<file path="src/rtl/universal_add_sub_if.sv">
// universal_add_sub_if: valid-qualified operand stream and registered result bus for universal_add_sub.
// Overflow is carried only when UAS_OVERFLOW_EN is defined.
interface universal_add_sub_if #(parameter int WIDTH = 4);
   logic             in_valid;
   logic [WIDTH-1:0] A;
   logic [WIDTH-1:0] B;
   logic             M;
   logic             out_valid;
   logic [WIDTH-1:0] Result;
   logic             Cout;
`ifdef UAS_OVERFLOW_EN
   logic             Overflow;
   modport master (output in_valid, A, B, M, input out_valid, Result, Cout, Overflow);
   modport slave  (input in_valid, A, B, M, output out_valid, Result, Cout, Overflow);
`else
   modport master (output in_valid, A, B, M, input out_valid, Result, Cout);
   modport slave  (input in_valid, A, B, M, output out_valid, Result, Cout);
`endif
endinterface

</file>
<file path="src/rtl/universal_add_sub.sv">
// universal_add_sub: registered ripple-carry adder/subtractor, M=0 add, M=1 subtract, one-cycle latency.
// Optional signed overflow output enabled by defining UAS_OVERFLOW_EN.
module universal_add_sub #(parameter int WIDTH = 4) (
   input logic clk,
   input logic rst_n,
   universal_add_sub_if.slave bus
);
   logic [WIDTH:0]   c;
   logic [WIDTH-1:0] s;
   assign c[0] = bus.M;
   for (genvar i = 0; i < WIDTH; i++) begin : g_fa
      logic bx;
      assign bx       = bus.B[i] ^ bus.M;
      assign s[i]     = bus.A[i] ^ bx ^ c[i];
      assign c[i+1]   = (bus.A[i] & bx) | (c[i] & (bus.A[i] ^ bx));
   end
   always_ff @(posedge clk or negedge rst_n) begin
      if (!rst_n) begin
         bus.out_valid <= 1'b0;
         bus.Result    <= '0;
         bus.Cout      <= 1'b0;
      end else begin
         bus.out_valid <= bus.in_valid;
         if (bus.in_valid) begin
            bus.Result <= s;
            bus.Cout   <= c[WIDTH];
         end
      end
   end
`ifdef UAS_OVERFLOW_EN
   // signed overflow: carry into MSB disagrees with carry out of MSB
   always_ff @(posedge clk or negedge rst_n) begin
      if (!rst_n) bus.Overflow <= 1'b0;
      else if (bus.in_valid) bus.Overflow <= c[WIDTH] ^ c[WIDTH-1];
   end
`endif
endmodule

</file>
<file path="src/flat_wrapper.sv">
// flat-port wrapper written by rule: the top's interface ports become plain ports
module universal_add_sub_flat 
#(parameter int WIDTH = 4)
  (clk, rst_n, bus_in_valid, bus_A, bus_B, bus_M, bus_out_valid, bus_Result, bus_Cout);
  universal_add_sub_if #(.WIDTH(WIDTH)) bus_i ();
  input logic clk;
  input logic rst_n;
  input wire logic [$bits(bus_i.in_valid)-1:0] bus_in_valid;
  input wire logic [$bits(bus_i.A)-1:0] bus_A;
  input wire logic [$bits(bus_i.B)-1:0] bus_B;
  input wire logic [$bits(bus_i.M)-1:0] bus_M;
  output wire logic [$bits(bus_i.out_valid)-1:0] bus_out_valid;
  output wire logic [$bits(bus_i.Result)-1:0] bus_Result;
  output wire logic [$bits(bus_i.Cout)-1:0] bus_Cout;
  assign bus_i.in_valid = bus_in_valid;
  assign bus_i.A = bus_A;
  assign bus_i.B = bus_B;
  assign bus_i.M = bus_M;
  assign bus_out_valid = bus_i.out_valid;
  assign bus_Result = bus_i.Result;
  assign bus_Cout = bus_i.Cout;
  universal_add_sub #(.WIDTH(WIDTH)) u_core (.clk(clk), .rst_n(rst_n), .bus(bus_i));
endmodule
</file>
<file path="config.mk">
export PLATFORM = ihp-sg13g2
export DESIGN_NAME = universal_add_sub_flat
export DESIGN_NICKNAME = d
export VERILOG_FILES = /design/src/rtl/universal_add_sub_if.sv /design/src/rtl/universal_add_sub.sv /design/src/flat_wrapper.sv
export SDC_FILE = /design/constraint.sdc
export NUM_CORES = 1
export LEC_CHECK = 0
export BUFFER_PORTS_ARGS = -buffer_cell sg13g2_buf_2
export CORE_AREA = 22 22 85 88
export CTS_CLUSTER_SIZE = 4
export DETAILED_ROUTE_END_ITERATION = 6
export DIE_AREA = 0 0 107 110
export HOLD_SLACK_MARGIN = 0.12
export PLACE_DENSITY_LB_ADDON = 0.1
export SETUP_SLACK_MARGIN = 0.4
export SLEW_MARGIN = 20
export SYNTH_ARGS = -nofsm -noshare
export SYNTH_HDL_FRONTEND = slang
export SYNTH_SLANG_ARGS = --single-unit
export TNS_END_PERCENT = 100
</file>
<file path="constraint.sdc">
create_clock -name clk -period 1 [get_ports clk]
set_input_delay 0.1 -clock clk [delete_from_list [all_inputs] [get_ports clk]]
set_output_delay 0.1 -clock clk [all_outputs]
set_load 0.05 [all_outputs]
</file>
==> flow_metrics.py, run 1 <==
metrics = {
    "sta": {
        "holdWs_ps": 185,
        "min_period_ps": 804,
        "post-route-period-util": 0.804,
        "rsz0062_at_grt": "true",
        "finalSetupTns_ps": 0,
        "finalSetupViolCount": 0,
        "timing.slew.headroom": 0.927,
        "hold_violations": 0,
        "finClkSkew_ps": 0,
        "worstMarginPinSlew_ps": 183,
        "report.final.slew_viol_count": 0,
        "max_clock_freq_ghz": 1.24,
        "drv_fanout": 0,
    },
    "placed_design": {
        "placed_area_um2": 1010,
        "port_buffers": 17,
        "gp_congestion": 0.469,
        "hpwlAfterDp_um": 1450,
    },
    "setup_path": {
        "cp.arrival_ps": 830,
        "crit_path_end_kind": "flip-flop",
        "r2r_end": "u_core.bus.Result[3]$_DFFE_PN0P_",
        "r2r-start": "u_core.bus.Result[3]$_DFFE_PN0P_",
        "critical_path_required_ps": 1030,
        "critical_path_class": "input port to flip-flop",
        "r2r_cells": 2,
        "path_cells": "buf_16 -> buf_1 -> a21o_1 -> a21oi_1 -> nor3_2 -> buf_2 -> and3_1 -> or4_1",
        "crit_path_max_incr_delay_ps": 190,
        "worstSetupStartpointType": "input port",
        "slowest_stage": "or4_1",
        "reg2reg_slack_ps": 440,
        "cp_max_fo": 4,
    },
    "route": {
        "drtPass1Iterations": 2,
        "wl_per_cell_um": 21.5,
        "dr_wl_metal4_um": 0,
        "top_layer_used": "Metal3",
        "ant_nets": 0,
        "drt-vias-per-instance": 5.27,
        "vias": 437,
        "drtIter0Drc": 28,
        "drt_wl_total_um": 1780,
        "wl_metal3_um": 756,
        "drc": 0,
        "wl_metal2_um": 1030,
    },
    "cells_and_area": {
        "fillers": 280,
        "diodes": 0,
        "drive_gt1_frac": 0.337,
        "area_growth_pct": 53.1,
        "post-route-cell-area_um2": 1220,
        "nets": 97,
    },
    "floorplanning": {
        "die_y_um": 110,
        "initial_utilization": 0.197,
        "die_area_um2": 11800,
        "io_pins": 18,
        "tap_cells": 0,
        "die_w_um": 107,
        "fp.coreArea_um2": 4040,
        "rows": 17,
    },
    "cts": {
        "cts_tree": "done",
        "cts_made_buffers": 3,
        "ctsLongestPathBuffers": 2,
        "clock_latency_ps": 140,
        "htree_levels": 1,
        "cts_num_sinks": 6,
        "cts-root-buf": "buf_2",
        "clk_pin_slew_ps": 40,
    },
    "power_and_ir_drop": {
        "power_density_nw_per_um2": 624,
        "leakage_nw": 183,
        "peakVddDrop_mv": 0.509,
        "p_total_mw": 0.761,
    },
    "logic_synthesis": {
        "synth_area_um2": 797,
        "synthCells": 50,
        "yosysWarnings": 1,
        "ys_types": 24,
        "ys_seq_area_frac": 0.369,
        "avgSynthCellArea_um2": 15.9,
        "syn_nets": 62,
        "synth_seq_cells": 6,
    },
    "job": {
        "drv_cap": 0,
    },
    "global_route": {
        "grt_first_pass_wirelength_um": 2860,
        "grt.total_usage": 0.0230,
        "grt-ovfl-total": 0,
        "grt_antenna_before_repair": 0,
        "grt_pass1_vias": 487,
        "grt_start_max_net_pins": 9,
    },
    "min_path": {
        "hp-class": "input port to async pin",
    },
    "status": {
        "status": "finished clean",
    },
}
metrics by stage:
step           worst slack [ps]  std cells   util
4_1_cts                     214         80  0.273
6_report                    196         83  0.302
5_1_grt                     150         83  0.302
2_1_floorplan               192         50      -
3_3_place_gp               37.4         74  0.249
3_5_place_dp               46.1         74  0.249
placed cells by master, fill, tap and decap left out, types with 2 or more instances in the layout:
| cell | netlist | layout |
|---|---|---|
| inv_1 | 2 | 2 |
| xnor2_1 | 6 | 6 |
| o21ai_1 | 2 | 2 |
| nor2_2 | 1 | 2 |
| or2_1 | 2 | 2 |
| xor2_1 | 3 | 3 |
| buf_1 | 1 | 10 |
| buf_8 | 0 | 2 |
| and3_1 | 2 | 2 |
| dfrbpq_1 | 6 | 6 |
| buf_16 | 0 | 2 |
| buf_4 | 0 | 5 |
| a221oi_1 | 4 | 4 |
| nor2_1 | 3 | 2 |
| a21o_1 | 2 | 2 |
| nand2_1 | 3 | 3 |
| buf_2 | 0 | 14 |
| a21oi_1 | 3 | 3 |
cell families after synthesis:
| kind of cell | after synthesis | synth area share |
|---|---|---|
| multiplexers | 1 | 0.0228 |
| AO/OA/AOI/OAI | 12 | 0.180 |
| XOR/XNOR | 9 | 0.164 |
| AND/OR/NAND/NOR | 19 | 0.241 |
| buffers and inverters | 3 | 0.0228 |
| flip-flops | 6 | 0.369 |
timing repair:
item                                   4_1_cts  5_1_grt
endpoints found under the hold margin        1        0
pin swaps                                    8        9
hold buffers                                 1        0
resized for setup                            2       12
setup buffers                                2        3
setup endpoints to repair                    3        9
critical path: cells and delay by family:
| kind | cells | cell delay (ps) |
|---|---|---|
| simple gates | 3 | 330 |
| buf+inv | 3 | 210 |
| compound gates | 2 | 210 |
sequential cells by signal, summed over array words and instances, names as in the netlist:
name and flops:
u_core.bus.Cout 1, u_core.bus.Result 4, u_core.bus.out_valid 1
routing by layer:
layer   GRT usage  vias up
Metal4          0        0
Metal5          0        -
Metal3     0.0347        0
Metal1          -      249
Metal2     0.0600      188
worst max path at each step:
stage	startpoint	end	slack [ps]	cells after the start
final	bus_B[0]	u_core.bus.Result[3]$_DFFE_PN0P_	200	8
after global routing	bus_A[0]	u_core.bus.Cout$_DFFE_PN0P_	150	7
after CTS	bus_B[1]	u_core.bus.Result[3]$_DFFE_PN0P_	210	6
after detailed placement	bus_M	u_core.bus.Result[3]$_DFFE_PN0P_	50	6
after global placement	bus_B[0]	u_core.bus.Result[2]$_DFFE_PN0P_	40	7
after floorplan	bus_A[0]	u_core.bus.Result[3]$_DFFE_PN0P_	190	5
layout make-up:
type	count	area (um^2)	area share
multi-input combinational	41	488	0.400
timing repair buffer	31	399	0.327
sequential	6	294	0.241
clock buffer	3	27.2	0.0223
inverter	2	10.9	0.00893
power breakdown:
part           switching (mW)  internal (mW)  total [mW]
clock                  0.0524         0.0588       0.111
combinational           0.138          0.129       0.268
sequential             0.0133          0.369       0.382
cell usage after synthesis:
| library cell | n | share of area |
|---|---|---|
| mux2_1 | 1 | 0.023 |
| nand2b_1 | 1 | 0.011 |
| and3_1 | 2 | 0.032 |
| nand2_1 | 3 | 0.027 |
| nor3_1 | 1 | 0.011 |
| o21ai_1 | 2 | 0.023 |
| nor3_2 | 1 | 0.021 |
| dfrbpq_1 | 6 | 0.37 |
| nand2b_2 | 1 | 0.018 |
| nor2_1 | 3 | 0.027 |
| nor2_2 | 1 | 0.014 |
| a221oi_1 | 4 | 0.073 |
| a21oi_2 | 1 | 0.018 |
| xor2_1 | 3 | 0.055 |
| buf_1 | 1 | 0.0091 |
| nor2b_1 | 1 | 0.011 |
| a21oi_1 | 3 | 0.034 |
| xnor2_1 | 6 | 0.11 |
| a21o_1 | 2 | 0.032 |
| or2_1 | 2 | 0.023 |
| or4_1 | 1 | 0.018 |
| inv_1 | 2 | 0.014 |
| and2_1 | 1 | 0.011 |
| nand3b_1 | 1 | 0.016 |
Power figures use the tool's default switching activity.
==> run 2, diff against run 1 <==
- clock period: 1 -> 0.8 ns (I/O delays scaled with it)
==> run 2 against run 1 <==
- clock power rose by 41%
- worst setup slack got worse by 170 ps
- wire length rose by 7.1%
- final cell count rose by 9.6%
- die area did not move
- combinational power rose by 53%
- largest power group unchanged
==> flow_metrics.py, run 2 (synthesis results as in run 1) <==
metrics = {
    "status": {
        "status": "finished clean",
    },
    "cts": {
        "cts_num_sinks": 6,
        "clk_pin_slew_ps": 40,
        "clock_latency_ps": 150,
        "ctsLongestPathBuffers": 2,
        "cts_tree": "done",
        "cts_made_buffers": 3,
        "cts-root-buf": "buf_2",
        "htree_levels": 1,
    },
    "floorplanning": {
        "io_pins": 18,
        "die_y_um": 110,
        "die_w_um": 107,
        "initial_utilization": 0.197,
        "die_area_um2": 11800,
        "fp.coreArea_um2": 4040,
        "tap_cells": 0,
        "rows": 17,
    },
    "placed_design": {
        "port_buffers": 17,
        "gp_congestion": 0.467,
        "placed_area_um2": 1070,
        "hpwlAfterDp_um": 1520,
    },
    "cells_and_area": {
        "regMostFlops": "u_core.bus.Result",
        "largest_register_ffs": 4,
        "diodes": 0,
        "post-route-util": 0.337,
        "final_cell_mix": "19 x buf_1, 11 x buf_2, 9 x buf_8",
        "final_common_cell": "buf_1",
        "nets": 104,
        "post-route-cell-area_um2": 1360,
        "drive_gt1_frac": 0.374,
        "largest_registers": "u_core.bus.Result: 4 flops, u_core.bus.Cout: 1 flops, u_core.bus.out_valid: 1 flops",
        "area_growth_pct": 70.8,
    },
    "setup_path": {
        "crit_path_end_kind": "flip-flop",
        "worstSetupStartpointType": "input port",
        "cp_max_fo": 5,
        "critical_path_required_ps": 830,
        "cp.arrival_ps": 800,
        "r2r_cells": 2,
        "critical_path_class": "input port to flip-flop",
    },
    "min_path": {
        "hp-class": "input port to flip-flop",
        "hold-path-cell-count": 1,
    },
    "job": {
        "drv_cap": 0,
    },
    "route": {
        "drtPass1Iterations": 2,
        "vias": 466,
        "drt_wl_total_um": 1910,
        "wl_per_cell_um": 21.0,
        "drc": 0,
        "drt-vias-per-instance": 5.12,
        "drtIter0Drc": 30,
        "ant_nets": 0,
    },
    "global_route": {
        "grt_first_pass_wirelength_um": 2970,
        "grt-ovfl-total": 0,
        "grt.total_usage": 0.0244,
        "grt_pass1_vias": 491,
        "grt_antenna_before_repair": 0,
        "grt_start_max_net_pins": 9,
    },
    "sta": {
        "holdWs_ps": 66.8,
        "post-route-period-util": 0.962,
        "min_period_ps": 770,
        "max_clock_freq_ghz": 1.30,
        "hold_violations": 0,
        "finalSetupTns_ps": 0,
        "timing.slew.headroom": 0.926,
        "report.final.slew_viol_count": 0,
        "worstMarginPinSlew_ps": 186,
        "finalSetupViolCount": 0,
        "finClkSkew_ps": 0,
        "rsz0062_at_grt": "true",
        "drv_fanout": 0,
    },
    "power_and_ir_drop": {
        "clockPowerShare": 0.148,
        "p_switching_mw": 0.276,
        "p_sw_frac": 0.260,
        "p_comb_frac": 0.385,
        "power_density_nw_per_um2": 782,
        "intPower_mw": 0.787,
        "seqPwrFrac": 0.467,
        "peakVddDrop_mv": 5.11,
        "leakage_nw": 178,
    },
}
run 2: changes by cell type in the layout (fill, tap and decap cells not counted), sizes merged:
cell	previous run	this run
buf	33	42
dlygate4sd3	1	0
run 2: per-layer routing:
metal,part of all wire,GRT usage,wire length (um)
Metal5,0,0,0
Metal4,0,0,0
Metal3,0.40,0.0360,761
Metal2,0.60,0.0650,1150
run 2: power groups by stage:
| stage | Clock (mW) | Combinational, mW | Sequential (mW) |
|---|---|---|---|
| final | 0.157 | 0.410 | 0.497 |
| after global routing | 0.172 | 0.440 | 0.500 |
| after CTS | 0.162 | 0.408 | 0.496 |
| after detailed placement | 0 | 0.298 | 0.485 |
| after global placement | 0 | 0.299 | 0.484 |
| after floorplan | 0 | 0.100 | 0.568 |
run 2: path summary, 6_finish.rpt:
kind	slack, ps	end	startpoint
max	30	u_core.bus.Result[3]$_DFFE_PN0P_	bus_B[0]
min	70	u_core.bus.out_valid$_DFF_PN0_	bus_in_valid
max reg2reg	220	u_core.bus.Result[3]$_DFFE_PN0P_	u_core.bus.Result[3]$_DFFE_PN0P_
min reg2reg	360	u_core.bus.Cout$_DFFE_PN0P_	u_core.bus.Cout$_DFFE_PN0P_
max in group asynchronous	610	u_core.bus.Result[2]$_DFFE_PN0P_	rst_n
min in group asynchronous	160	u_core.bus.Cout$_DFFE_PN0P_	rst_n
run 2: repair_timing:
action / 4_1_cts / 5_1_grt
setup buffers: 3 / 2
gates resized for setup: 25 / 2
endpoints found under the setup margin: 11 / 11
cloned: 0 / 0
hold endpoints to repair: 1 / 1
pin swaps: 6 / 2
run 2: per-stage QoR:
stage | worst slack, ps | cells | power [mW]
global route | -24.9 | 91 | 1.11
finish | 30.3 | 91 | 1.06
detailed placement | -138 | 82 | 0.783
floorplan | 12.2 | 50 | 0.668
global placement | -139 | 82 | 0.783
CTS | 47.4 | 89 | 1.07
run 2: layout make-up:
cell class,count,area [um^2]
sequential,6,303
inverter,2,10.9
multi-input combinational,41,492
fill,280,2680
clock buffer,4,34.5
timing repair buffer,38,521
run 2: worst max-delay path, cell delays in order:
cell and delay [ps]:
buf_8 50, a21o_1 100, a21oi_1 70, nor3_2 150, buf_1 110, a221oi_1 60
or4_1 170
==> run 3, diff against run 2 <==
- CELL_PAD_IN_SITES_DETAIL_PLACEMENT: default -> 0
- CELL_PAD_IN_SITES_GLOBAL_PLACEMENT: default -> 2
- CTS_BUF_LIST: default -> sg13g2_buf_8
==> run 3 against run 2 <==
- worst setup slack worse by 1.1 ps
- combinational power is 3% lower
- non-clock buffer count is 3 lower
- via count is 4.3% lower
- count of clock-buffer cells in the layout is 1 lower
- critical endpoint unchanged
- worst hold slack better by 130 ps
- design area is 1.6% higher
- critical path depth is 1 lower
- die area stayed put
- largest cell class unchanged
- clock skew stayed put
==> flow_metrics.py, run 3 (synthesis results as in run 1) <==
metrics = {
    "status": {
        "status": "finished clean",
    },
    "sta": {
        "finalSetupViolCount": 0,
        "timing.slew.headroom": 0.941,
        "post-route-period-util": 0.963,
        "worstMarginPinSlew_ps": 148,
        "drv_fanout": 0,
        "min_period_ps": 771,
        "rsz0062_at_grt": "true",
        "max_clock_freq_ghz": 1.30,
        "report.final.slew_viol_count": 0,
        "worst_slack_ps": 29.2,
        "hold_violations": 0,
        "finClkSkew_ps": 0,
    },
    "power_and_ir_drop": {
        "leakage_nw": 177,
        "p_total_mw": 1.27,
        "power_density_nw_per_um2": 915,
        "peakVddDrop_mv": 1.31,
    },
    "floorplanning": {
        "rows": 17,
        "die_area_um2": 11800,
        "die_y_um": 110,
        "die_w_um": 107,
        "tap_cells": 0,
        "fp.coreArea_um2": 4040,
        "io_pins": 18,
        "initial_utilization": 0.197,
    },
    "cells_and_area": {
        "regMostFlops": "u_core.bus.Result",
        "regArea_um2": 305,
        "multiInputGateArea_um2": 492,
        "nets": 101,
        "fillers": 279,
        "largest_register_ffs": 4,
        "diodes": 0,
        "largest_registers": "u_core.bus.Result: 4 flops, u_core.bus.Cout: 1 flops, u_core.bus.out_valid: 1 flops",
        "drive_gt1_frac": 0.432,
        "area_growth_pct": 73.6,
        "final_cell_mix": "12 x buf_8, 12 x buf_2, 12 x buf_1",
    },
    "route": {
        "wl_per_cell_um": 20.7,
        "drtPass1Iterations": 4,
        "vias": 446,
        "drtIter0Drc": 19,
        "drt-vias-per-instance": 5.07,
        "ant_nets": 0,
        "drc": 0,
        "drt_wl_total_um": 1820,
    },
    "setup_path": {
        "cp_num_buf_inv": 1,
        "worstSetupStartpointType": "input port",
        "crit_path_end_kind": "flip-flop",
        "critical_path_class": "input port to flip-flop",
        "cp.arrival_ps": 770,
        "cp_max_fo": 4,
        "path_cells": "buf_16 -> a21o_1 -> a221oi_1 -> nor2_2 -> and3_1 -> or4_1",
        "critical_path_required_ps": 800,
        "slowest_stage": "or4_1",
        "reg2reg_slack_ps": 230,
        "crit_path_max_incr_delay_ps": 190,
        "cp_top_family": "simple AND/OR/NAND/NOR gates",
    },
    "cts": {
        "cts_num_sinks": 6,
        "htree_levels": 1,
        "cts-root-buf": "buf_8",
        "cts_made_buffers": 3,
        "clk_pin_slew_ps": 20,
        "cts_tree": "done",
        "ctsLongestPathBuffers": 2,
        "clock_latency_ps": 120,
    },
    "global_route": {
        "grt_pass1_vias": 497,
        "grt_antenna_before_repair": 0,
        "grt.total_usage": 0.0227,
        "grt_first_pass_wirelength_um": 2870,
        "grt-ovfl-total": 0,
        "grt_start_max_net_pins": 8,
    },
    "placed_design": {
        "port_buffers": 17,
        "post-place-ws_ps": -119,
        "hpwlAfterDp_um": 1560,
        "gp_congestion": 0.493,
    },
    "min_path": {
        "hp-class": "input port to async pin",
    },
    "job": {
        "drv_cap": 0,
    },
}
-- run 3: worst paths after layout --
kind	cells past startpoint	from	to
worst min-delay path	1	rst_n	u_core.bus.Result[3]$_DFFE_PN0P_
max in group asynchronous	1	rst_n	u_core.bus.Result[1]$_DFFE_PN0P_
worst max-delay path	6	bus_A[0]	u_core.bus.Result[3]$_DFFE_PN0P_
min in group clk	3	bus_in_valid	u_core.bus.Cout$_DFFE_PN0P_
worst min register to register	2	u_core.bus.Result[2]$_DFFE_PN0P_	u_core.bus.Result[2]$_DFFE_PN0P_
worst max register to register	2	u_core.bus.Result[3]$_DFFE_PN0P_	u_core.bus.Result[3]$_DFFE_PN0P_
-- run 3: area by class of cell --
| class | instances | area share |
|---|---|---|
| Timing Repair Buffer | 35 | 0.361 |
| Clock buffer | 3 | 0.0512 |
| Clock inverter | 1 | 0.00394 |
| Sequential cell | 6 | 0.220 |
| Inverter | 2 | 0.00787 |
| Multi-Input combinational cell | 41 | 0.356 |
-- run 3: through the flow --
| step | instances | hold slack [ps] | instance area (um^2) | setup TNS, ps | util |
|---|---|---|---|---|---|
| after global placement | 81 | 280 | 1070 | -305 | 0.264 |
| after floorplan | 50 | 112 | 807 | 0 | - |
| after CTS | 88 | 195 | 1360 | 0 | 0.337 |
| final | 88 | 192 | 1380 | 0 | 0.342 |
| after global routing | 88 | 199 | 1380 | -47.0 | 0.342 |
| after detailed placement | 81 | 280 | 1070 | -309 | 0.264 |
-- run 3: what timing repair did --
item	CTS	global route
hold buffers	0	0
endpoints found under the hold margin	0	0
resized for setup	23	5
endpoints found under the setup margin	11	11
pin swaps	8	4
setup buffers	3	0
-- run 3: layer usage --
metal   GRT usage  up-vias  wire length, um  part of all wire
Metal3     0.0404        0              913              0.50
Metal2     0.0515      187              907              0.50
Metal1          -      259                -                 -
Metal5          0        -                0                 0
Metal4          0        0                0                 0
-- run 3: power by group --
group          switching (mW)  total [mW]  internal (mW)
Combinational           0.178       0.397          0.219
Clock                  0.0887       0.367          0.278
Sequential             0.0256       0.501          0.476
-- run 3: worst register-to-register path: cells and delay by family, from the launching register on --
family / cells / stage delay (ps)
DFF: 1 / 180
and+or+nand+nor: 2 / 270
